## src/rtl/fifo_sync_ctrl_if.sv

```systemverilog
// User-side bundle of the synchronous FIFO controller: request/data inputs, read data,
// data-valid strobe, occupancy count and status flags.
interface fifo_sync_ctrl_if #(
    parameter int unsigned WIDTH  = 32,
    parameter int unsigned ADDR_W = 7
);
    logic              WE;
    logic [WIDTH-1:0]  DATA;
    logic              RE;
    logic [WIDTH-1:0]  Q;
    logic              DVLD;
    logic              FULL;
    logic              EMPTY;
    logic              AFULL;
    logic              AEMPTY;
    logic [ADDR_W:0]   WRCNT;
    logic              OVERFLOW;
    logic              UNDERFLOW;

    modport master (
        output WE, DATA, RE,
        input  Q, DVLD, FULL, EMPTY, AFULL, AEMPTY, WRCNT, OVERFLOW, UNDERFLOW
    );

    modport slave (
        input  WE, DATA, RE,
        output Q, DVLD, FULL, EMPTY, AFULL, AEMPTY, WRCNT, OVERFLOW, UNDERFLOW
    );
endinterface

```

## src/rtl/fifo_sync_ctrl.sv

```systemverilog
// Single-clock FIFO controller driving an external dual-port RAM: pointers, occupancy,
// registered status flags, error pulses and a read-latency-matched data-valid strobe.
module fifo_sync_ctrl #(
    parameter int unsigned WIDTH     = 32,
    parameter int unsigned ADDR_W    = 7,
    parameter int unsigned AF_THRESH = 120,
    parameter int unsigned AE_THRESH = 8,
    parameter int unsigned RD_LAT    = 1
) (
    input  logic              CLOCK,
    input  logic              RESET,
    fifo_sync_ctrl_if.slave   usr,
    output logic [WIDTH-1:0]  MEM_WDATA,
    output logic [ADDR_W-1:0] MEM_WADDR,
    output logic              MEM_WEN,
    output logic [ADDR_W-1:0] MEM_RADDR,
    output logic              MEM_REN,
    input  logic [WIDTH-1:0]  MEM_RDATA
);

    localparam int unsigned DEPTH = 2 ** ADDR_W;
    localparam int unsigned CNT_W = ADDR_W + 1;

    logic [ADDR_W-1:0] wptr_q, rptr_q;
    logic [CNT_W-1:0]  count_q, count_d;
    logic              full_q, empty_q, afull_q, aempty_q;
    logic              overflow_q, underflow_q;
    logic [RD_LAT-1:0] dvld_sr_q;
    logic              wa, ra;

    // Acceptance uses only the registered flags, so a simultaneous opposite
    // request never rescues a write at full or a read at empty.
    assign wa = usr.WE & ~full_q;
    assign ra = usr.RE & ~empty_q;

    always_comb begin
        count_d = count_q;
        case ({wa, ra})
            2'b10:   count_d = count_q + 1'b1;
            2'b01:   count_d = count_q - 1'b1;
            default: count_d = count_q;
        endcase
    end

    always_ff @(posedge CLOCK) begin
        if (RESET) begin
            wptr_q      <= '0;
            rptr_q      <= '0;
            count_q     <= '0;
            full_q      <= 1'b0;
            empty_q     <= 1'b1;
            afull_q     <= 1'b0;
            aempty_q    <= 1'b1;
            overflow_q  <= 1'b0;
            underflow_q <= 1'b0;
            dvld_sr_q   <= '0;
        end else begin
            if (wa) wptr_q <= wptr_q + 1'b1;
            if (ra) rptr_q <= rptr_q + 1'b1;
            count_q     <= count_d;
            // Flags follow the next count so they line up with WRCNT.
            full_q      <= (count_d == CNT_W'(DEPTH));
            empty_q     <= (count_d == '0);
            afull_q     <= (count_d >= CNT_W'(AF_THRESH));
            aempty_q    <= (count_d <= CNT_W'(AE_THRESH));
            overflow_q  <= usr.WE & full_q;
            underflow_q <= usr.RE & empty_q;
            dvld_sr_q[0] <= ra;
            for (int i = 1; i < int'(RD_LAT); i++) begin
                dvld_sr_q[i] <= dvld_sr_q[i-1];
            end
        end
    end

    assign MEM_WEN   = wa;
    assign MEM_WADDR = wptr_q;
    assign MEM_WDATA = usr.DATA;
    assign MEM_REN   = ra;
    assign MEM_RADDR = rptr_q;

    assign usr.Q         = MEM_RDATA;
    assign usr.DVLD      = dvld_sr_q[RD_LAT-1];
    assign usr.FULL      = full_q;
    assign usr.EMPTY     = empty_q;
    assign usr.AFULL     = afull_q;
    assign usr.AEMPTY    = aempty_q;
    assign usr.WRCNT     = count_q;
    assign usr.OVERFLOW  = overflow_q;
    assign usr.UNDERFLOW = underflow_q;

endmodule

```

## src/flat_wrapper.sv

```systemverilog
// flat-port wrapper written by rule: the top's interface ports become plain ports
module fifo_sync_ctrl_flat 
#(
    parameter int unsigned WIDTH     = 32,
    parameter int unsigned ADDR_W    = 7,
    parameter int unsigned AF_THRESH = 120,
    parameter int unsigned AE_THRESH = 8,
    parameter int unsigned RD_LAT    = 1
)
  (CLOCK, RESET, MEM_WDATA, MEM_WADDR, MEM_WEN, MEM_RADDR, MEM_REN, MEM_RDATA, usr_WE, usr_DATA, usr_RE, usr_Q, usr_DVLD, usr_FULL, usr_EMPTY, usr_AFULL, usr_AEMPTY, usr_WRCNT, usr_OVERFLOW, usr_UNDERFLOW);
  fifo_sync_ctrl_if #(.WIDTH(WIDTH), .ADDR_W(ADDR_W)) usr_i ();
  input  logic CLOCK;
  input  logic RESET;
  output logic [WIDTH-1:0] MEM_WDATA;
  output logic [ADDR_W-1:0] MEM_WADDR;
  output logic MEM_WEN;
  output logic [ADDR_W-1:0] MEM_RADDR;
  output logic MEM_REN;
  input  logic [WIDTH-1:0] MEM_RDATA;
  input wire logic [$bits(usr_i.WE)-1:0] usr_WE;
  input wire logic [$bits(usr_i.DATA)-1:0] usr_DATA;
  input wire logic [$bits(usr_i.RE)-1:0] usr_RE;
  output wire logic [$bits(usr_i.Q)-1:0] usr_Q;
  output wire logic [$bits(usr_i.DVLD)-1:0] usr_DVLD;
  output wire logic [$bits(usr_i.FULL)-1:0] usr_FULL;
  output wire logic [$bits(usr_i.EMPTY)-1:0] usr_EMPTY;
  output wire logic [$bits(usr_i.AFULL)-1:0] usr_AFULL;
  output wire logic [$bits(usr_i.AEMPTY)-1:0] usr_AEMPTY;
  output wire logic [$bits(usr_i.WRCNT)-1:0] usr_WRCNT;
  output wire logic [$bits(usr_i.OVERFLOW)-1:0] usr_OVERFLOW;
  output wire logic [$bits(usr_i.UNDERFLOW)-1:0] usr_UNDERFLOW;
  assign usr_i.WE = usr_WE;
  assign usr_i.DATA = usr_DATA;
  assign usr_i.RE = usr_RE;
  assign usr_Q = usr_i.Q;
  assign usr_DVLD = usr_i.DVLD;
  assign usr_FULL = usr_i.FULL;
  assign usr_EMPTY = usr_i.EMPTY;
  assign usr_AFULL = usr_i.AFULL;
  assign usr_AEMPTY = usr_i.AEMPTY;
  assign usr_WRCNT = usr_i.WRCNT;
  assign usr_OVERFLOW = usr_i.OVERFLOW;
  assign usr_UNDERFLOW = usr_i.UNDERFLOW;
  fifo_sync_ctrl #(.WIDTH(WIDTH), .ADDR_W(ADDR_W), .AF_THRESH(AF_THRESH), .AE_THRESH(AE_THRESH), .RD_LAT(RD_LAT)) u_core (.CLOCK(CLOCK), .RESET(RESET), .usr(usr_i), .MEM_WDATA(MEM_WDATA), .MEM_WADDR(MEM_WADDR), .MEM_WEN(MEM_WEN), .MEM_RADDR(MEM_RADDR), .MEM_REN(MEM_REN), .MEM_RDATA(MEM_RDATA));
endmodule
```

## config.mk

```make
export PLATFORM = asap7
export DESIGN_NAME = fifo_sync_ctrl_flat
export DESIGN_NICKNAME = d
export VERILOG_FILES = /design/src/rtl/fifo_sync_ctrl_if.sv /design/src/rtl/fifo_sync_ctrl.sv /design/src/flat_wrapper.sv
export SDC_FILE = /design/constraint.sdc
export NUM_CORES = 1
export LEC_CHECK = 0
export BUFFER_PORTS_ARGS = -buffer_cell BUFx2_ASAP7_75t_R
export CAP_MARGIN = 20
export CORE_AREA = 2 2 10.9 11.1
export CORNER = TC
export DETAILED_ROUTE_END_ITERATION = 10
export DIE_AREA = 0 0 12.9 13.1
export HOLD_SLACK_MARGIN = 6.0
export PLACE_DENSITY = 0.77
export REMOVE_ABC_BUFFERS = 1
export SLEW_MARGIN = 5
export SYNTH_ARGS = -nofsm -noshare
export SYNTH_HDL_FRONTEND = slang
export SYNTH_SLANG_ARGS = --single-unit
export TNS_END_PERCENT = 50
```

## constraint.sdc

```tcl
# times in ps, capacitances in fF
create_clock -name CLOCK -period 900 [get_ports CLOCK]
set_input_delay 270 -clock CLOCK [delete_from_list [all_inputs] [get_ports CLOCK]]
set_output_delay 270 -clock CLOCK [all_outputs]
set_load 0.5 [all_outputs]
```

## asap7_excerpts/config.mk

```make
# Some lines of asap7/config.mk
# The design's config.mk overrides what is set with ?=.
export DONT_USE_CELLS          = *x1p*_ASAP7* *xp*_ASAP7*
export DONT_USE_CELLS          += SDF* ICG*
export IO_PLACER_H             ?= M4
export IO_PLACER_V             ?= M5
export PLACE_DENSITY ?= 0.60
export MIN_ROUTING_LAYER       ?= M2
export MIN_CLK_ROUTING_LAYER   ?= M4
export MAX_ROUTING_LAYER       ?= M7
```

## asap7_excerpts/tech.lef

```lef
# Some lines of asap7/lef/asap7_tech_1x_201209.lef
LAYER M2
  TYPE ROUTING ;
  DIRECTION HORIZONTAL ;
  WIDTH 0.018 ;
  PITCH 0.045 0.036 ;
END M2
LAYER M3
  TYPE ROUTING ;
  DIRECTION VERTICAL ;
  PITCH 0.036 ;
  WIDTH 0.018 ;
END M3
LAYER M4
  TYPE ROUTING ;
  DIRECTION HORIZONTAL ;
  PITCH 0.048 ;
  WIDTH 0.024 ;
END M4
LAYER M5
  TYPE ROUTING ;
  DIRECTION VERTICAL ;
  PITCH 0.048 ;
  WIDTH 0.024 ;
END M5
LAYER M6
  TYPE ROUTING ;
  DIRECTION HORIZONTAL ;
  PITCH 0.064 ;
  WIDTH 0.032 ;
END M6
LAYER M7
  TYPE ROUTING ;
  DIRECTION VERTICAL ;
  PITCH 0.064 ;
  WIDTH 0.032 ;
  TYPE ROUTING ;
  DIRECTION VERTICAL ;
END M7
# Some lines of asap7/lef/asap7sc7p5t_28_R_1x_220121a.lef
SITE asap7sc7p5t
  CLASS CORE ;
  SIZE 0.054 BY 0.270 ;
END asap7sc7p5t
```

## asap7_excerpts/setRC.tcl

```tcl
# Some lines of asap7/setRC.tcl
# kohm/um and fF/um, for estimates until the routed wires are extracted.
set_layer_rc -layer M2 -resistance 4.62311E-02 -capacitance 1.84542E-01
set_layer_rc -layer M3 -resistance 3.63251E-02 -capacitance 1.53955E-01
set_layer_rc -layer M4 -resistance 2.03083E-02 -capacitance 1.89434E-01
set_layer_rc -layer M5 -resistance 1.93005E-02 -capacitance 1.71593E-01
set_layer_rc -layer M6 -resistance 1.18619E-02 -capacitance 1.76146E-01
set_layer_rc -layer M7 -resistance 1.25311E-02 -capacitance 1.47030E-01
set_wire_rc -signal -resistance 3.23151E-02 -capacitance 1.73323E-01
set_wire_rc -clock -resistance 5.13971E-02 -capacitance 1.44549E-01
```

## asap7_excerpts/cells.lib

```liberty
/* An excerpt, not the whole library; the values are those that the flow read. Cells: for some kinds
   of gate, the type with the most total area after synthesis of run 1. Some cells of the worst
   setup path after layout of run 1 are included. Some of that path's arcs have their delay table,
   with only the index points near the path's slews and loads. Units and nominal conditions, the
   same in each file, are given once. Other cells, attributes and tables are omitted. */
/* asap7/lib/NLDM/asap7sc7p5t_INVBUF_RVT_TT_nldm_220122.lib.gz */
library (asap7sc7p5t_INVBUF_RVT_TT_nldm_211120) {
  delay_model : table_lookup;
  capacitive_load_unit (1,ff);
  leakage_power_unit : "1pW";
  time_unit : "1ps";
  voltage_unit : "1V";
  nom_temperature : 25;
  nom_voltage : 0.7;
  operating_conditions (PVT_0P7V_25C) {
    process : 1;
    temperature : 25;
    voltage : 0.7;
  }
  lu_table_template (delay_template_7x7_x1) {
    variable_1 : input_net_transition;
    variable_2 : total_output_net_capacitance;
  }
  cell (BUFx2_ASAP7_75t_R) {
    area : 0.0729;
    leakage_power () {
      value : 136.426;
    }
    pin (Y) {
      direction : output;
      function : "A";
      timing () {
        related_pin : "A";
        timing_sense : positive_unate;
        timing_type : combinational;
        cell_fall (delay_template_7x7_x1) {
          index_1 ("5, 10, 20, 40");
          index_2 ("1.44, 2.88, 5.76");
          values ( \
            "18.469, 21.5177, 26.7805", \
            "20.1543, 23.2247, 28.4881", \
            "23.8343, 26.8191, 32.0155", \
            "30.2713, 33.4216, 38.7057" \
          );
        }
      }
    }
    pin (A) {
      direction : input;
      capacitance : 0.534279;
      rise_capacitance : 0.534279;
      fall_capacitance : 0.53423;
    }
  }
  cell (INVx1_ASAP7_75t_R) {
    area : 0.04374;
    leakage_power () {
      value : 51.1588;
    }
    pin (Y) {
      direction : output;
      function : "!A";
    }
    pin (A) {
      direction : input;
      capacitance : 0.619928;
      rise_capacitance : 0.619928;
      fall_capacitance : 0.619647;
    }
  }
  cell (INVx6_ASAP7_75t_R) {
    area : 0.11664;
    pin (Y) {
      direction : output;
      function : "!A";
      timing () {
        related_pin : "A";
        timing_sense : negative_unate;
        timing_type : combinational;
        cell_fall (delay_template_7x7_x1) {
          index_1 ("40, 80");
          index_2 ("5.76, 11.52, 23.04");
          values ( \
            "14.5077, 20.0682, 28.299", \
            "19.0219, 26.751, 38.0966" \
          );
        }
      }
    }
    pin (A) {
      direction : input;
      capacitance : 3.48244;
      rise_capacitance : 3.48244;
      fall_capacitance : 3.48142;
    }
  }
}
/* asap7/lib/NLDM/asap7sc7p5t_SEQ_RVT_TT_nldm_220123.lib */
library (asap7sc7p5t_SEQ_RVT_TT_nldm_220123) {
  cell (DFFHQNx1_ASAP7_75t_R) {
    area : 0.2916;
    leakage_power () {
      value : 229.737;
    }
    pin (QN) {
      direction : output;
      function : "IQN";
    }
    pin (CLK) {
      direction : input;
      capacitance : 0.474736;
      rise_capacitance : 0.474467;
      fall_capacitance : 0.474736;
    }
    pin (D) {
      direction : input;
      capacitance : 0.558822;
      rise_capacitance : 0.558822;
      fall_capacitance : 0.555706;
    }
    ff (IQN,IQNN) {
      clocked_on : "CLK";
      next_state : "!D";
    }
  }
}
/* asap7/lib/NLDM/asap7sc7p5t_SIMPLE_RVT_TT_nldm_211120.lib.gz */
library (asap7sc7p5t_SIMPLE_RVT_TT_nldm_211120) {
  lu_table_template (delay_template_7x7_x1) {
    variable_1 : input_net_transition;
    variable_2 : total_output_net_capacitance;
  }
  cell (NAND2x2_ASAP7_75t_R) {
    area : 0.1458;
    pin (Y) {
      direction : output;
      function : "(!A) + (!B)";
      timing () {
        related_pin : "B";
        timing_sense : negative_unate;
        timing_type : combinational;
        cell_rise (delay_template_7x7_x1) {
          index_1 ("5, 10, 20, 40");
          index_2 ("2.88, 5.76, 11.52");
          values ( \
            "11.6375, 17.5814, 29.141", \
            "13.3457, 19.2224, 30.8196", \
            "16.9193, 22.8014, 34.3481", \
            "22.6464, 30.0821, 42.0118" \
          );
        }
      }
    }
    pin (A) {
      direction : input;
      capacitance : 1.92205;
      rise_capacitance : 1.92205;
      fall_capacitance : 1.84754;
    }
    pin (B) {
      direction : input;
      capacitance : 2.03952;
      rise_capacitance : 2.03814;
      fall_capacitance : 2.03952;
    }
  }
  cell (XNOR2x2_ASAP7_75t_R) {
    area : 0.16038;
    leakage_power () {
      value : 236.537;
    }
    pin (Y) {
      direction : output;
      function : "(A * B) + (!A * !B)";
    }
    pin (A) {
      direction : input;
      capacitance : 0.972655;
      rise_capacitance : 0.968393;
      fall_capacitance : 0.972655;
    }
    pin (B) {
      direction : input;
      capacitance : 0.940348;
      rise_capacitance : 0.940348;
      fall_capacitance : 0.83577;
    }
  }
}
```

* Word-level counts from Yosys, hierarchy flattened
Index checks and enable logic that the tools add are counted.
Word-level totals: flip-flop bits (word level) 29, bits in latches 0, bits in writable memories 0, ROM bits 0, input bits 68, logic and storage cells 27, memories kept 0
Operators by class: add/subtract/negate cells 4, multipliers 0, divide/modulo/power cells 0, order comparisons 2, equality and inequality tests 3, shifts and indexed selects 0, mux-type cells 1, bitwise operators 6, reduce and logical (&&, ||, !) cells 1
Operator list (count):
- 8-bit case mux with 2 select lines | 1
- 7-bit by 1-bit adder with 7-bit output, second input constant | 2
- 8-bit by 1-bit adder with 8-bit output, second input constant | 1
- 8-bit equality test, second input constant | 1
- 8-bit by 7-bit >= comparator with 1-bit output, second input constant | 1
- 8-bit by 4-bit less-or-equal comparator with 1-bit output, second input constant | 1
- 8-bit logical NOT | 1
- 8-bit by 1-bit subtractor with 8-bit output, second input constant | 1
- 1-bit AND | 4
- 2-bit by 1-bit equality test with 1-bit output, second input constant | 1
- 2-bit equality test, second input constant | 1
- 1-bit inverter | 2

* Longest topological paths before layout
Gate-level depths: netlist of run 1.
depth after elaboration 5, depth in mapped cells 11, depth with buffers taken out 11

* Worst setup path before layout of run 1
No wires, ideal clock.
kind in2reg, start point input usr_RE, end point register u_core.full_q, in the netlist u_core.usr.FULL, arrival 567.9 ps, required time 879.9 ps, slack 312.0 ps, stages on the path 11, path buffers 0, cell sequence NAND2x2 -> INVx6 -> NAND2x1 -> INVx1 -> FAx1 -> NAND2x1 -> OR4x1 -> OA21x2 -> XNOR2x2 -> AND5x2 -> AND3x2
On the way: longest elaborated chain between the ends 4, elaborated cells between the ends (all ways) 5, those cells by class 3 x eq/ne; 1 x mux; 1 x bitwise
Ends and longest elaborated chain:
- start, declared | line flat_wrapper.sv:22 | input wire logic [$bits(usr_i.RE)-1:0] usr_RE;
- 1-bit AND (*) | line fifo_sync_ctrl.sv:34 | assign ra = usr.RE & ~empty_q;
- named net MEM_REN | line flat_wrapper.sv:18 | output logic MEM_REN;
- 2-bit by 1-bit equality test with 1-bit output / 2-bit equality test (equally long branches) | line fifo_sync_ctrl.sv:38 | case ({wa, ra})
- 8-bit case mux with 2 select lines (*) | line fifo_sync_ctrl.sv:38
- 8-bit equality test (*) | line fifo_sync_ctrl.sv:62 | full_q <= (count_d == CNT_W'(DEPTH));
- end signal, assigned | line fifo_sync_ctrl.sv:62
- end, declared | line fifo_sync_ctrl.sv:26 | logic full_q, empty_q, afull_q, aempty_q;
The timed path passes the listed nets; every way through them passes the cells marked *. A chain may end at the register's enable or synchronous reset.

* Final worst setup path of run 1
start point input usr_RE, end point output MEM_REN
On the way: longest elaborated chain between the ends 1
Ends and longest elaborated chain (line):
- 1-bit AND | fifo_sync_ctrl.sv:34
- end, declared | flat_wrapper.sv:18
No other way between the ends.

* The excerpt's cells in the synthesized netlist of run 1
Cells by type:
- DFFHQNx1 | count 29, total area 8.456 µm²
- BUFx2 | count 66, total area 4.811 µm²
- XNOR2x2 | count 11, total area 1.764 µm²
- INVx1 | count 32, total area 1.400 µm²
- NAND2x2 | count 2, total area 0.292 µm²
- INVx6 | count 2, total area 0.233 µm²
- other types (29) | count 90, total area 10.075 µm²
- all cells | count 232, total area 27.031 µm²

* Cell delays on the worst setup path of the routed design of run 1
With extracted wires. A load is pins plus wire; the timer also models wire resistance, so a delay can differ from the table's value at that load.
Launch: kind in2out, input arrival 270.0 ps
Arc by arc:
- BUFx2 | pins A->Y, edges fall->fall, wire delay to the input 0.1 ps, input transition 0.2 ps, fanout 2, load capacitance 2.83 fF, cell delay 19.7 ps, output arrival 289.7 ps
- NAND2x2 | pins B->Y, edges fall->rise, wire delay to the input 0.2 ps, input transition 14.4 ps, fanout 10, load capacitance 10.91 fF, cell delay 30.0 ps, output arrival 320.0 ps
- INVx6 | pins A->Y, edges rise->fall, wire delay to the input 1.4 ps, input transition 59.6 ps, fanout 10, load capacitance 8.25 fF, cell delay 19.1 ps, output arrival 340.5 ps
- BUFx2 | pins A->Y, edges fall->fall, wire delay to the input 0.3 ps, input transition 24.2 ps, fanout 1, load capacitance 0.81 fF, cell delay 23.8 ps, output arrival 364.6 ps
End of the path: arrival 364.6 ps, required time 630.0 ps, slack 265.4 ps

==> results of run 1 <==
==> area by class of cell <==
type | count | area, um2
clock buffers | 8 | 0.802
fillers | 403 | 51.3
inverters | 35 | 1.69
multi-input cells | 100 | 11.8
flip-flops and latches | 29 | 8.46
well taps | 66 | 1.92
repair buffers | 34 | 2.48
==> how the worst max path moves through the flow <==
stage | depth (start not counted) | startpoint | slack (ps) | end
finish | 4 | usr_RE | 265 | MEM_REN
global route | 4 | usr_RE | 261 | MEM_REN
CTS | 4 | usr_RE | 265 | MEM_REN
detailed placement | 12 | usr_RE | 263 | u_core.usr.FULL
global placement | 4 | usr_RE | 267 | MEM_REN
floorplan | 11 | usr_RE | 312 | u_core.usr.FULL
==> cells in the mapped netlist (4+ instances only) <==
master,number,area share (%)
NAND2x1,10,3.2
NOR2x1,4,1.3
INVx1,32,5.2
OR4x1,8,3.0
XNOR2x2,11,6.5
DFFHQNx1,29,31
OR3x1,7,2.3
AND2x2,10,3.2
BUFx2,66,18
AND3x1,14,4.5
==> sequential cells by signal, indices dropped and copies added, names as in the netlist <==
name and flops:
u_core.MEM_RADDR 7, u_core.MEM_WADDR 7, u_core.usr.AEMPTY 1, u_core.usr.AFULL 1, u_core.usr.DVLD 1, u_core.usr.EMPTY 1, u_core.usr.FULL 1, u_core.usr.OVERFLOW 1
u_core.usr.UNDERFLOW 1, u_core.usr.WRCNT 8
==> power by group through the flow <==
stage | clock network (uW) | logic, uW | registers, uW
floorplan | 0 | 29.2 | 50.8
global placement | 0 | 37.0 | 51.3
detailed placement | 0 | 37.2 | 51.4
CTS | 28.4 | 37.3 | 49.6
global route | 29.5 | 38.9 | 50.0
finish | 27.8 | 36.8 | 49.6
==> metal layers <==
metal | up-vias | global-route usage, % | wire length (um)
M3 | 121 | 5.60 | 187
M4 | 116 | 11.5 | 293
M5 | 60 | 4.10 | 109
M1 | 612 | - | -
M2 | 805 | 8.14 | 208
M7 | - | 0 | 0
M6 | 4 | 7.55 | 115
==> cell families (layout without fill, tap and decap cells) <==
| logic type | Yosys count | after routing | share of synthesized area [%] |
|---|---|---|---|
| adders and majority gates | 1 | 1 | 0.755 |
| and+or+nand+nor | 66 | 66 | 24.6 |
| buffers and inverters | 103 | 77 | 25.1 |
| DFF | 29 | 29 | 31.3 |
| xor gates and xnor gates | 14 | 14 | 8.47 |
| AOI/OAI and AO/OA | 19 | 19 | 9.76 |
==> stage by stage <==
| stage | hold WS (ps) | power [uW] | cell area, um2 | instances |
|---|---|---|---|---|
| floorplan | 67.1 | 79.9 | 21.9 | 164 |
| global placement | 68.6 | 88.3 | 26.3 | 264 |
| detailed placement | 69.8 | 88.6 | 26.3 | 264 |
| CTS | 69.4 | 115 | 27.1 | 272 |
| global route | 71.9 | 118 | 27.1 | 272 |
| finish | 68.8 | 114 | 27.1 | 272 |
==> critical path: cells and delay by family <==
| family | cells | cell delay [ps] |
|---|---|---|
| buf+inv | 3 | 63 |
| simple gates | 1 | 30 |
==> metrics.yaml, run 1 <==
worstPathArrival_ps: 365
clk-insertion-delay-late_ps: 50
synth_flop_cell: "DFFHQNx1"
finalMaxSlewViolations: 0
rows: 33
whs_path_depth: 2
synth-warning-count: 1
vias_per_cell: 6.32
gp_congestion: 0.530
clock_skew_ps: 3.40
core_region_area_um2: 78.4
io_pins: 163
globalRoute.totalOverflow: 0
drc_violations_left: 0
clkTransAtPathRegs_ps: 29
postLayoutSetupSlackWorst_ps: 265
post_synth_cell_types: 35
synthesis_to_finish_area_growth_pct: 0.379
comb_power_share_pct: 32.2
power.sequential.fraction_pct: 43.4
achievable-frequency_mhz: 1580
cts-htree-levels: 2
critPathMaxStageDelay_ps: 30
io_buffer_count: 34
hold_vio_cnt_final: 0
initial_core_util_pct: 34.5
rrSetupSlack_ps: 489
most_common_cell_after_layout_fill_and_taps_aside: "BUFx2"
grt_first_pass_wirelength_um: 1220
synth_seq_area_share_pct: 31.3
numCtsBuffers: 5
report.final.setup_viol: 0
cts-resized-gates: 0
globalRouteTotalUtil_pct: 6.43
wire_per_inst_um: 3.36
timing.max_slew.rel_slack_pct: 55.6
ctsRootBufferMaster: "BUFx2"
summed_instance_area_of_the_synthesized_netlist_um2: 27.0
timing.critical_path.to_type: "primary output"
die_width_um: 12.9
ff2ff_path_depth: 11
timing.setup.critical_path_class: "in2out"
layout.cells.most_common_list: "BUFx2 (39), INVx1 (32), DFFHQNx1 (29), AND3x1 (14), XNOR2x2 (11)"
period_needed_ps: 635
dp.final_hpwl_um: 766
clockPowerShare_pct: 24.4
wirelength_um: 914
timing.rr.end: "u_core.usr.FULL"
antenna_cells_inserted: 0
hold_path_class: "reg2reg"
place_worst_setup_slack_ps: 263
asyncSetResetFlopFracSynth_pct: 0
start_kind: "input port"
post_route_cells_drive_above_1_share_pct: 42.7
cellLeakagePower_uw: 0.0241
clock_sink_count: 29
internal_power_uw: 78.6
via_count: 1718
critical-path-top-cell-by-count: "BUFx2"
tightestPinTransition_ps: 142
postRouteAntennaNets: 0
worstHoldStart: "u_core.MEM_WADDR[5]"
postCtsHoldBufs: 0
synth_seq_cells: 29
drt_first_pass_iters: 4
switchingPower_uw: 35.6
timing.max_cap.violations: 0
setup_repair_after_global_routing_missed_its_margin: "no"
hold_critical_path_endpoint: "u_core.MEM_WADDR[5]"
power_density_cells_nw_per_um2: 4210
postCtsSetupRepairBufs: 0
design.die.area_um2: 169
mapped_avg_cell_area_um2: 0.117
layout_worst_path_cycle_share_pct: 70.5
die_h_um: 13.1
path_cells: "BUFx2 -> NAND2x2 -> INVx6 -> BUFx2"
grt_start_max_net_pins: 22
detail_route.iter0.violations: 18
result_of_the_run: "finished clean"
max-vdd-ir-drop_v: 0.000801
finish.net_count: 274
critical_path_peak_fanout: 10
clock_path_buffers: 2
crit_path_top_delay_cell: "NAND2x2"
setup_total_negative_slack_ps: 0
final_core_utilization_pct: 34.6
synth_cells: 232
worstPathRequired_ps: 630
via_count_of_the_first_global_routing_pass: 1645
critical_path.reg2reg.startpoint: "u_core.usr.EMPTY"
power.share.switching_pct: 31.1
tritoncts: "built"
No activity file was read; power rests on OpenSTA's default activity.
==> run 2: changes to the inputs <==
--- a/config.mk
+++ b/config.mk
@@ -12,7 +12,7 @@
 export DETAILED_ROUTE_END_ITERATION = 10
 export DIE_AREA = 0 0 12.9 13.1
 export HOLD_SLACK_MARGIN = 6.0
-export PLACE_DENSITY = 0.77
+export PLACE_DENSITY = 0.79
 export REMOVE_ABC_BUFFERS = 1
 export SLEW_MARGIN = 5
 export SYNTH_ARGS = -nofsm -noshare
==> constraint.sdc (replaced) <==
# times in ps, capacitances in fF
create_clock -name CLOCK -period 540 [get_ports CLOCK]
set_input_delay 162 -clock CLOCK [delete_from_list [all_inputs] [get_ports CLOCK]]
set_output_delay 162 -clock CLOCK [all_outputs]
set_load 0.5 [all_outputs]
==> metrics.yaml, run 2 (synthesized netlist as in run 1, its figures left out) <==
post_route_cells_drive_above_1_share_pct: 43.3  # +0.55 points
power.share.switching_pct: 31.3  # +0.15 points
critical_path_peak_fanout: 10  # unchanged
max-vdd-ir-drop_v: 0.00132  # +64%
rows: 33  # unchanged
io_pins: 163  # unchanged
die_h_um: 13.1  # unchanged
finalMaxSlewViolations: 0  # unchanged
clkTransAtPathRegs_ps: 27  # about the same
path_cells: "BUFx2 -> NAND2x2 -> INVx6 -> NAND2x1 -> INVx1 -> FAx1 -> NAND2x1 -> OR4x1 -> OA21x2 -> XNOR2x2 -> AND5x2 -> AND3x2"
cts-resized-gates: 0  # unchanged
globalRouteTotalUtil_pct: 6.44  # +0.013 points
io_buffer_count: 34  # unchanged
clock_path_buffers: 2  # unchanged
wirelength_um: 928  # +1.5%
routedLengthm2_um: 218  # +4.8%
result_of_the_run: "finished clean"
start_kind: "input port"
detail_route.iter0.violations: 33  # +15
crit_path_top_delay_cell: "FAx1"
whs_path_depth: 2  # unchanged
placed_cells_incl_taps: 266  # +0.76%
finish.net_count: 276  # +0.73%
report.final.setup_viol: 0  # unchanged
critical-path-top-cell-by-count: "NAND2x1"
clk-insertion-delay-late_ps: 50  # about the same
setup_total_negative_slack_ps: 0  # unchanged
critPathMaxStageDelay_ps: 48  # +18 ps
ctsRootBufferMaster: "BUFx2"
drc_violations_left: 0  # unchanged
drt_first_pass_iters: 3  # -1
timing.setup.critical_path_class: "in2reg"
rrSetupSlack_ps: 150  # -340 ps
comb_power_share_pct: 32.7  # +0.5 points
via_count: 1741  # +1.3%
tightestPinTransition_ps: 139  # -2.65 ps
gp_congestion: 0.528  # -0.32%
clock_sink_count: 29  # unchanged
internal_power_uw: 132  # +67%
hold_path_class: "reg2reg"
timing.max_cap.violations: 0  # unchanged
clock_skew_ps: 4.17  # +0.767 ps
cp.depth: 12  # +8
grt_start_max_net_pins: 22  # unchanged
worstPathRequired_ps: 576  # -54 ps
ff2ff_path_depth: 11  # unchanged
switchingPower_uw: 60.0  # +69%
die_width_um: 12.9  # unchanged
timing.max_slew.rel_slack_pct: 56.4  # +0.83 points
initial_core_util_pct: 34.5  # unchanged
numCtsBuffers: 5  # unchanged
cp.buffers_inverters: 3  # unchanged
hold_vio_cnt_final: 0  # unchanged
grt_first_pass_wirelength_um: 1230  # +0.41%
postCtsSetupRepairBufs: 0  # unchanged
achievable-frequency_mhz: 2200
postCtsHoldBufs: 0  # unchanged
setup_repair_after_global_routing_missed_its_margin: "no"
postRouteAntennaNets: 0  # unchanged
final_core_utilization_pct: 34.8  # +0.22 points
most_common_cell_after_layout_fill_and_taps_aside: "BUFx2"
worstPathArrival_ps: 490  # +125 ps
synthesis_to_finish_area_growth_pct: 1.03
wire_per_inst_um: 3.39  # +0.79%
power.sequential.fraction_pct: 43.2  # -0.2 points
max_reg_flops: 8  # unchanged
dp.final_hpwl_um: 770  # +0.60%
tritoncts: "built"
layout.cells.most_common_list: "BUFx2 (39), INVx1 (32), DFFHQNx1 (29), AND3x1 (14), XNOR2x2 (11)"
postLayoutSetupSlackWorst_ps: 86.1  # -179 ps
antenna_cells_inserted: 0  # unchanged
path_delay_family: "simple AND/OR/NAND/NOR gates"
via_count_of_the_first_global_routing_pass: 1661  # +0.97%
core_region_area_um2: 78.4  # unchanged
detailroute.wirelength.m3_um: 192  # +2.7%
clockPowerShare_pct: 24.1  # -0.3 points
layout.cells.non_filler: 274  # +0.74%
timing.critical_path.to_type: "register"
design.die.area_um2: 169  # unchanged
vias_per_cell: 6.35  # +0.60%
period_needed_ps: 454
cts-htree-levels: 2  # unchanged
wl_m4_um: 275  # -6.1%
power_density_cells_nw_per_um2: 7020  # +67%
globalRoute.totalOverflow: 0  # unchanged
layout_worst_path_cycle_share_pct: 84.0
place_worst_setup_slack_ps: 33.9  # -230 ps
cellLeakagePower_uw: 0.0244  # +1.0%
==> run 2: tightest hold or removal path, cell delays in order (launching register included) <==
cell and delay (ps):
DFFHQNx1 59, NAND2x1 11, AND3x1 16
==> run 2: path summary, 6_finish.rpt <==
path	startpoint	end
worst max register to register	u_core.usr.EMPTY	u_core.usr.FULL
worst min-delay path	u_core.MEM_RADDR[2]	u_core.MEM_RADDR[2]
worst max-delay path	usr_RE	u_core.usr.FULL
worst min register to register	u_core.MEM_RADDR[2]	u_core.MEM_RADDR[2]
==> run 2: power groups by stage <==
stage	Sequential, uW	Combinational [uW]	Clock, uW
CTS	82.8	63.2	47.2
global placement	85.5	62.6	0
floorplan	84.7	48.6	0
finish	82.8	62.7	46.1
global route	83.3	65.6	49.2
detailed placement	85.8	63.0	0
==> run 2: layout make-up <==
class,count,area [um2]
Fill cell,379,51.1
Multi-Input combinational cell,100,11.8
Sequential cell,29,8.46
Timing Repair Buffer,36,2.65
Tap cell,66,1.92
Inverter,35,1.69
Clock buffer,8,0.802
==> run 2: per-layer routing <==
layer	vias up	part of all wire (%)	global-route usage, %
M1	613	-	-
M5	62	12	4.49
M2	808	23	8.20
M3	126	21	5.71
M4	122	30	10.5
M6	10	14	8.20
M7	-	0.11	0.0348
==> run 2: stage by stage <==
stage	cell area, um2	hold WS (ps)	power, uW
after floorplan	21.9	67.1	133
after global placement	26.5	68.7	148
after detailed placement	26.5	69.4	149
after CTS	27.3	69.0	193
after global routing	27.3	70.9	198
final	27.3	68.7	192
==> run 3: changes to the inputs <==
==> constraint.sdc (replaced) <==
# times in ps, capacitances in fF
create_clock -name CLOCK -period 380 [get_ports CLOCK]
set_input_delay 114 -clock CLOCK [delete_from_list [all_inputs] [get_ports CLOCK]]
set_output_delay 114 -clock CLOCK [all_outputs]
set_load 0.5 [all_outputs]
==> metrics.yaml, run 3 (synthesized netlist as in run 1, its figures left out) <==
max_reg_flops: 8  # unchanged
via_count: 1751  # +0.57%
die_h_um: 13.1  # unchanged
rows: 33  # unchanged
wire_per_inst_um: 3.27  # -3.5%
design.die.area_um2: 169  # unchanged
critical_path_peak_fanout: 4  # -6
finalMaxSlewViolations: 0  # unchanged
postPlaceCellArea_um2: 27.4  # +3.3%
clock_skew_ps: 3.56  # -0.605 ps
worstPathRequired_ps: 417  # -160 ps
worstPathArrival_ps: 412  # -78 ps
ctsRootBufferMaster: "BUFx2"
max-vdd-ir-drop_v: 0.00224  # +70%
wl_m4_um: 278  # +1.1%
cts-htree-levels: 2  # unchanged
io_buffer_count: 34  # unchanged
clk-insertion-delay-late_ps: 50  # about the same
period_needed_ps: 375
result_of_the_run: "finished clean"
critPathMaxStageDelay_ps: 41  # -6 ps
timing.max_slew.rel_slack_pct: 55.5  # -0.97 points
path_cells: "BUFx2 -> NAND2x2 -> INVx6 -> NAND2x2 -> INVx1 -> FAx1 -> NAND2x1 -> OR4x1 -> OA21x2 -> XNOR2x2 -> AND5x2 -> AND3x2"
io_pins: 163  # unchanged
final_core_utilization_pct: 36.1  # +1.3 points
tightestPinTransition_ps: 143  # +3.11 ps
globalRoute.totalOverflow: 0  # unchanged
finish.net_count: 287  # +4.0%
postLayoutSetupSlackWorst_ps: 5.05  # -81.1 ps
layout.cells.most_common_list: "BUFx2 (39), INVx1 (32), DFFHQNx1 (29), AND3x1 (14), BUFx3 (13)"
place_worst_setup_slack_ps: -68.1  # -102 ps
hold_vio_cnt_final: 0  # unchanged
layout_worst_path_cycle_share_pct: 98.7
setup_repair_after_global_routing_missed_its_margin: "no"
core_region_area_um2: 78.4  # unchanged
detail_route.iter0.violations: 21  # -36%
detailroute.wirelength.m3_um: 192  # unchanged
antenna_cells_inserted: 0  # unchanged
power_density_cells_nw_per_um2: 10000  # +43%
die_width_um: 12.9  # unchanged
critical-path-top-cell-by-count: "NAND2x2"
dp.final_hpwl_um: 772  # +0.19%
post_route_cells_drive_above_1_share_pct: 46.6  # +3.3 points
most_common_cell_after_layout_fill_and_taps_aside: "BUFx2"
numCtsBuffers: 5  # unchanged
initial_core_util_pct: 34.5  # unchanged
report.final.setup_viol: 0  # unchanged
grt_start_max_net_pins: 22  # unchanged
tritoncts: "built"
timing.setup.critical_path_class: "in2reg"
clock_sink_count: 29  # unchanged
cellLeakagePower_uw: 0.0261  # +7.3%
start_kind: "input port"
postRouteAntennaNets: 0  # unchanged
achievable-frequency_mhz: 2670
clock_path_buffers: 2  # unchanged
timing.max_cap.violations: 0  # unchanged
grt_first_pass_wirelength_um: 1260  # +2.6%
drc_violations_left: 0  # unchanged
globalRouteTotalUtil_pct: 6.59  # +0.14 points
wirelength_um: 931  # +0.32%
timing.critical_path.to_type: "register"
vias_per_cell: 6.14  # -3.3%
fin_area_um2: 28.3  # +3.7%
routedLengthm2_um: 215  # -1.4%
hold_path_class: "reg2reg"
post-layout-total-power_uw: 284  # +48%
drt_first_pass_iters: 2  # -1
synthesis_to_finish_area_growth_pct: 4.80
via_count_of_the_first_global_routing_pass: 1705  # +2.6%
gp_congestion: 0.535  # +1.3%
clkTransAtPathRegs_ps: 29  # +2 ps
crit_path_top_delay_cell: "AND5x2"
## run 3: per-layer routing
layer	GRT usage [%]	part of all wire, %	up-vias
M1	-	-	637
M2	8.55	23	800
M3	5.84	21	118
M4	10.7	30	118
M5	4.52	12	70
M6	8.20	14	8
M7	0.0348	0.11	-
## run 3: stage by stage
| stage | hold WS [ps] | TNS, ps | instances |
|---|---|---|---|
| after detailed placement | 69.8 | -300 | 276 |
| after floorplan | 67.1 | -173 | 164 |
| after CTS | 69.1 | 0 | 285 |
| after global routing | 70.4 | 0 | 285 |
| after global placement | 68.7 | -265 | 276 |
| final | 68.5 | 0 | 285 |
## run 3: final cells by class
cell class,instances,area (um2)
multi-input combinational,100,11.8
inverter,35,1.69
sequential,29,8.46
tap,66,1.92
timing repair buffer,47,3.62
clock buffer,8,0.802
fill,387,50.1
## run 3: worst max-delay path, delay by kind of cell
kind,cells,cell delay [ps]
AND/OR/NAND/NOR,6,160
buffers and inverters,3,45
adder cells (fa/ha/maj),1,39
XOR/XNOR,1,33
AO/OA/AOI/OAI,1,19
## run 3: power breakdown
group	leakage, uW	internal, uW	switching [uW]
clock network	0.000921	33.8	32.4
logic	0.0188	55.8	45.4
registers	0.00643	106	10.1
total	0.0261	196	87.9
## run 3: final timing paths
check | depth (start not counted) | startpoint | slack, ps | endpoint
max | 12 | usr_RE | 5 | u_core.usr.FULL
min | 2 | u_core.MEM_WADDR[3] | 69 | u_core.MEM_WADDR[3]
max reg2reg | 11 | u_core.usr.EMPTY | 20 | u_core.usr.FULL
min reg2reg | 2 | u_core.MEM_WADDR[3] | 69 | u_core.MEM_WADDR[3]
## run 3: timing repair
item                       CTS  global route
hold buffers                 0             0
resized for setup            1             0
setup buffers                1             0
setup endpoints to repair    3             0
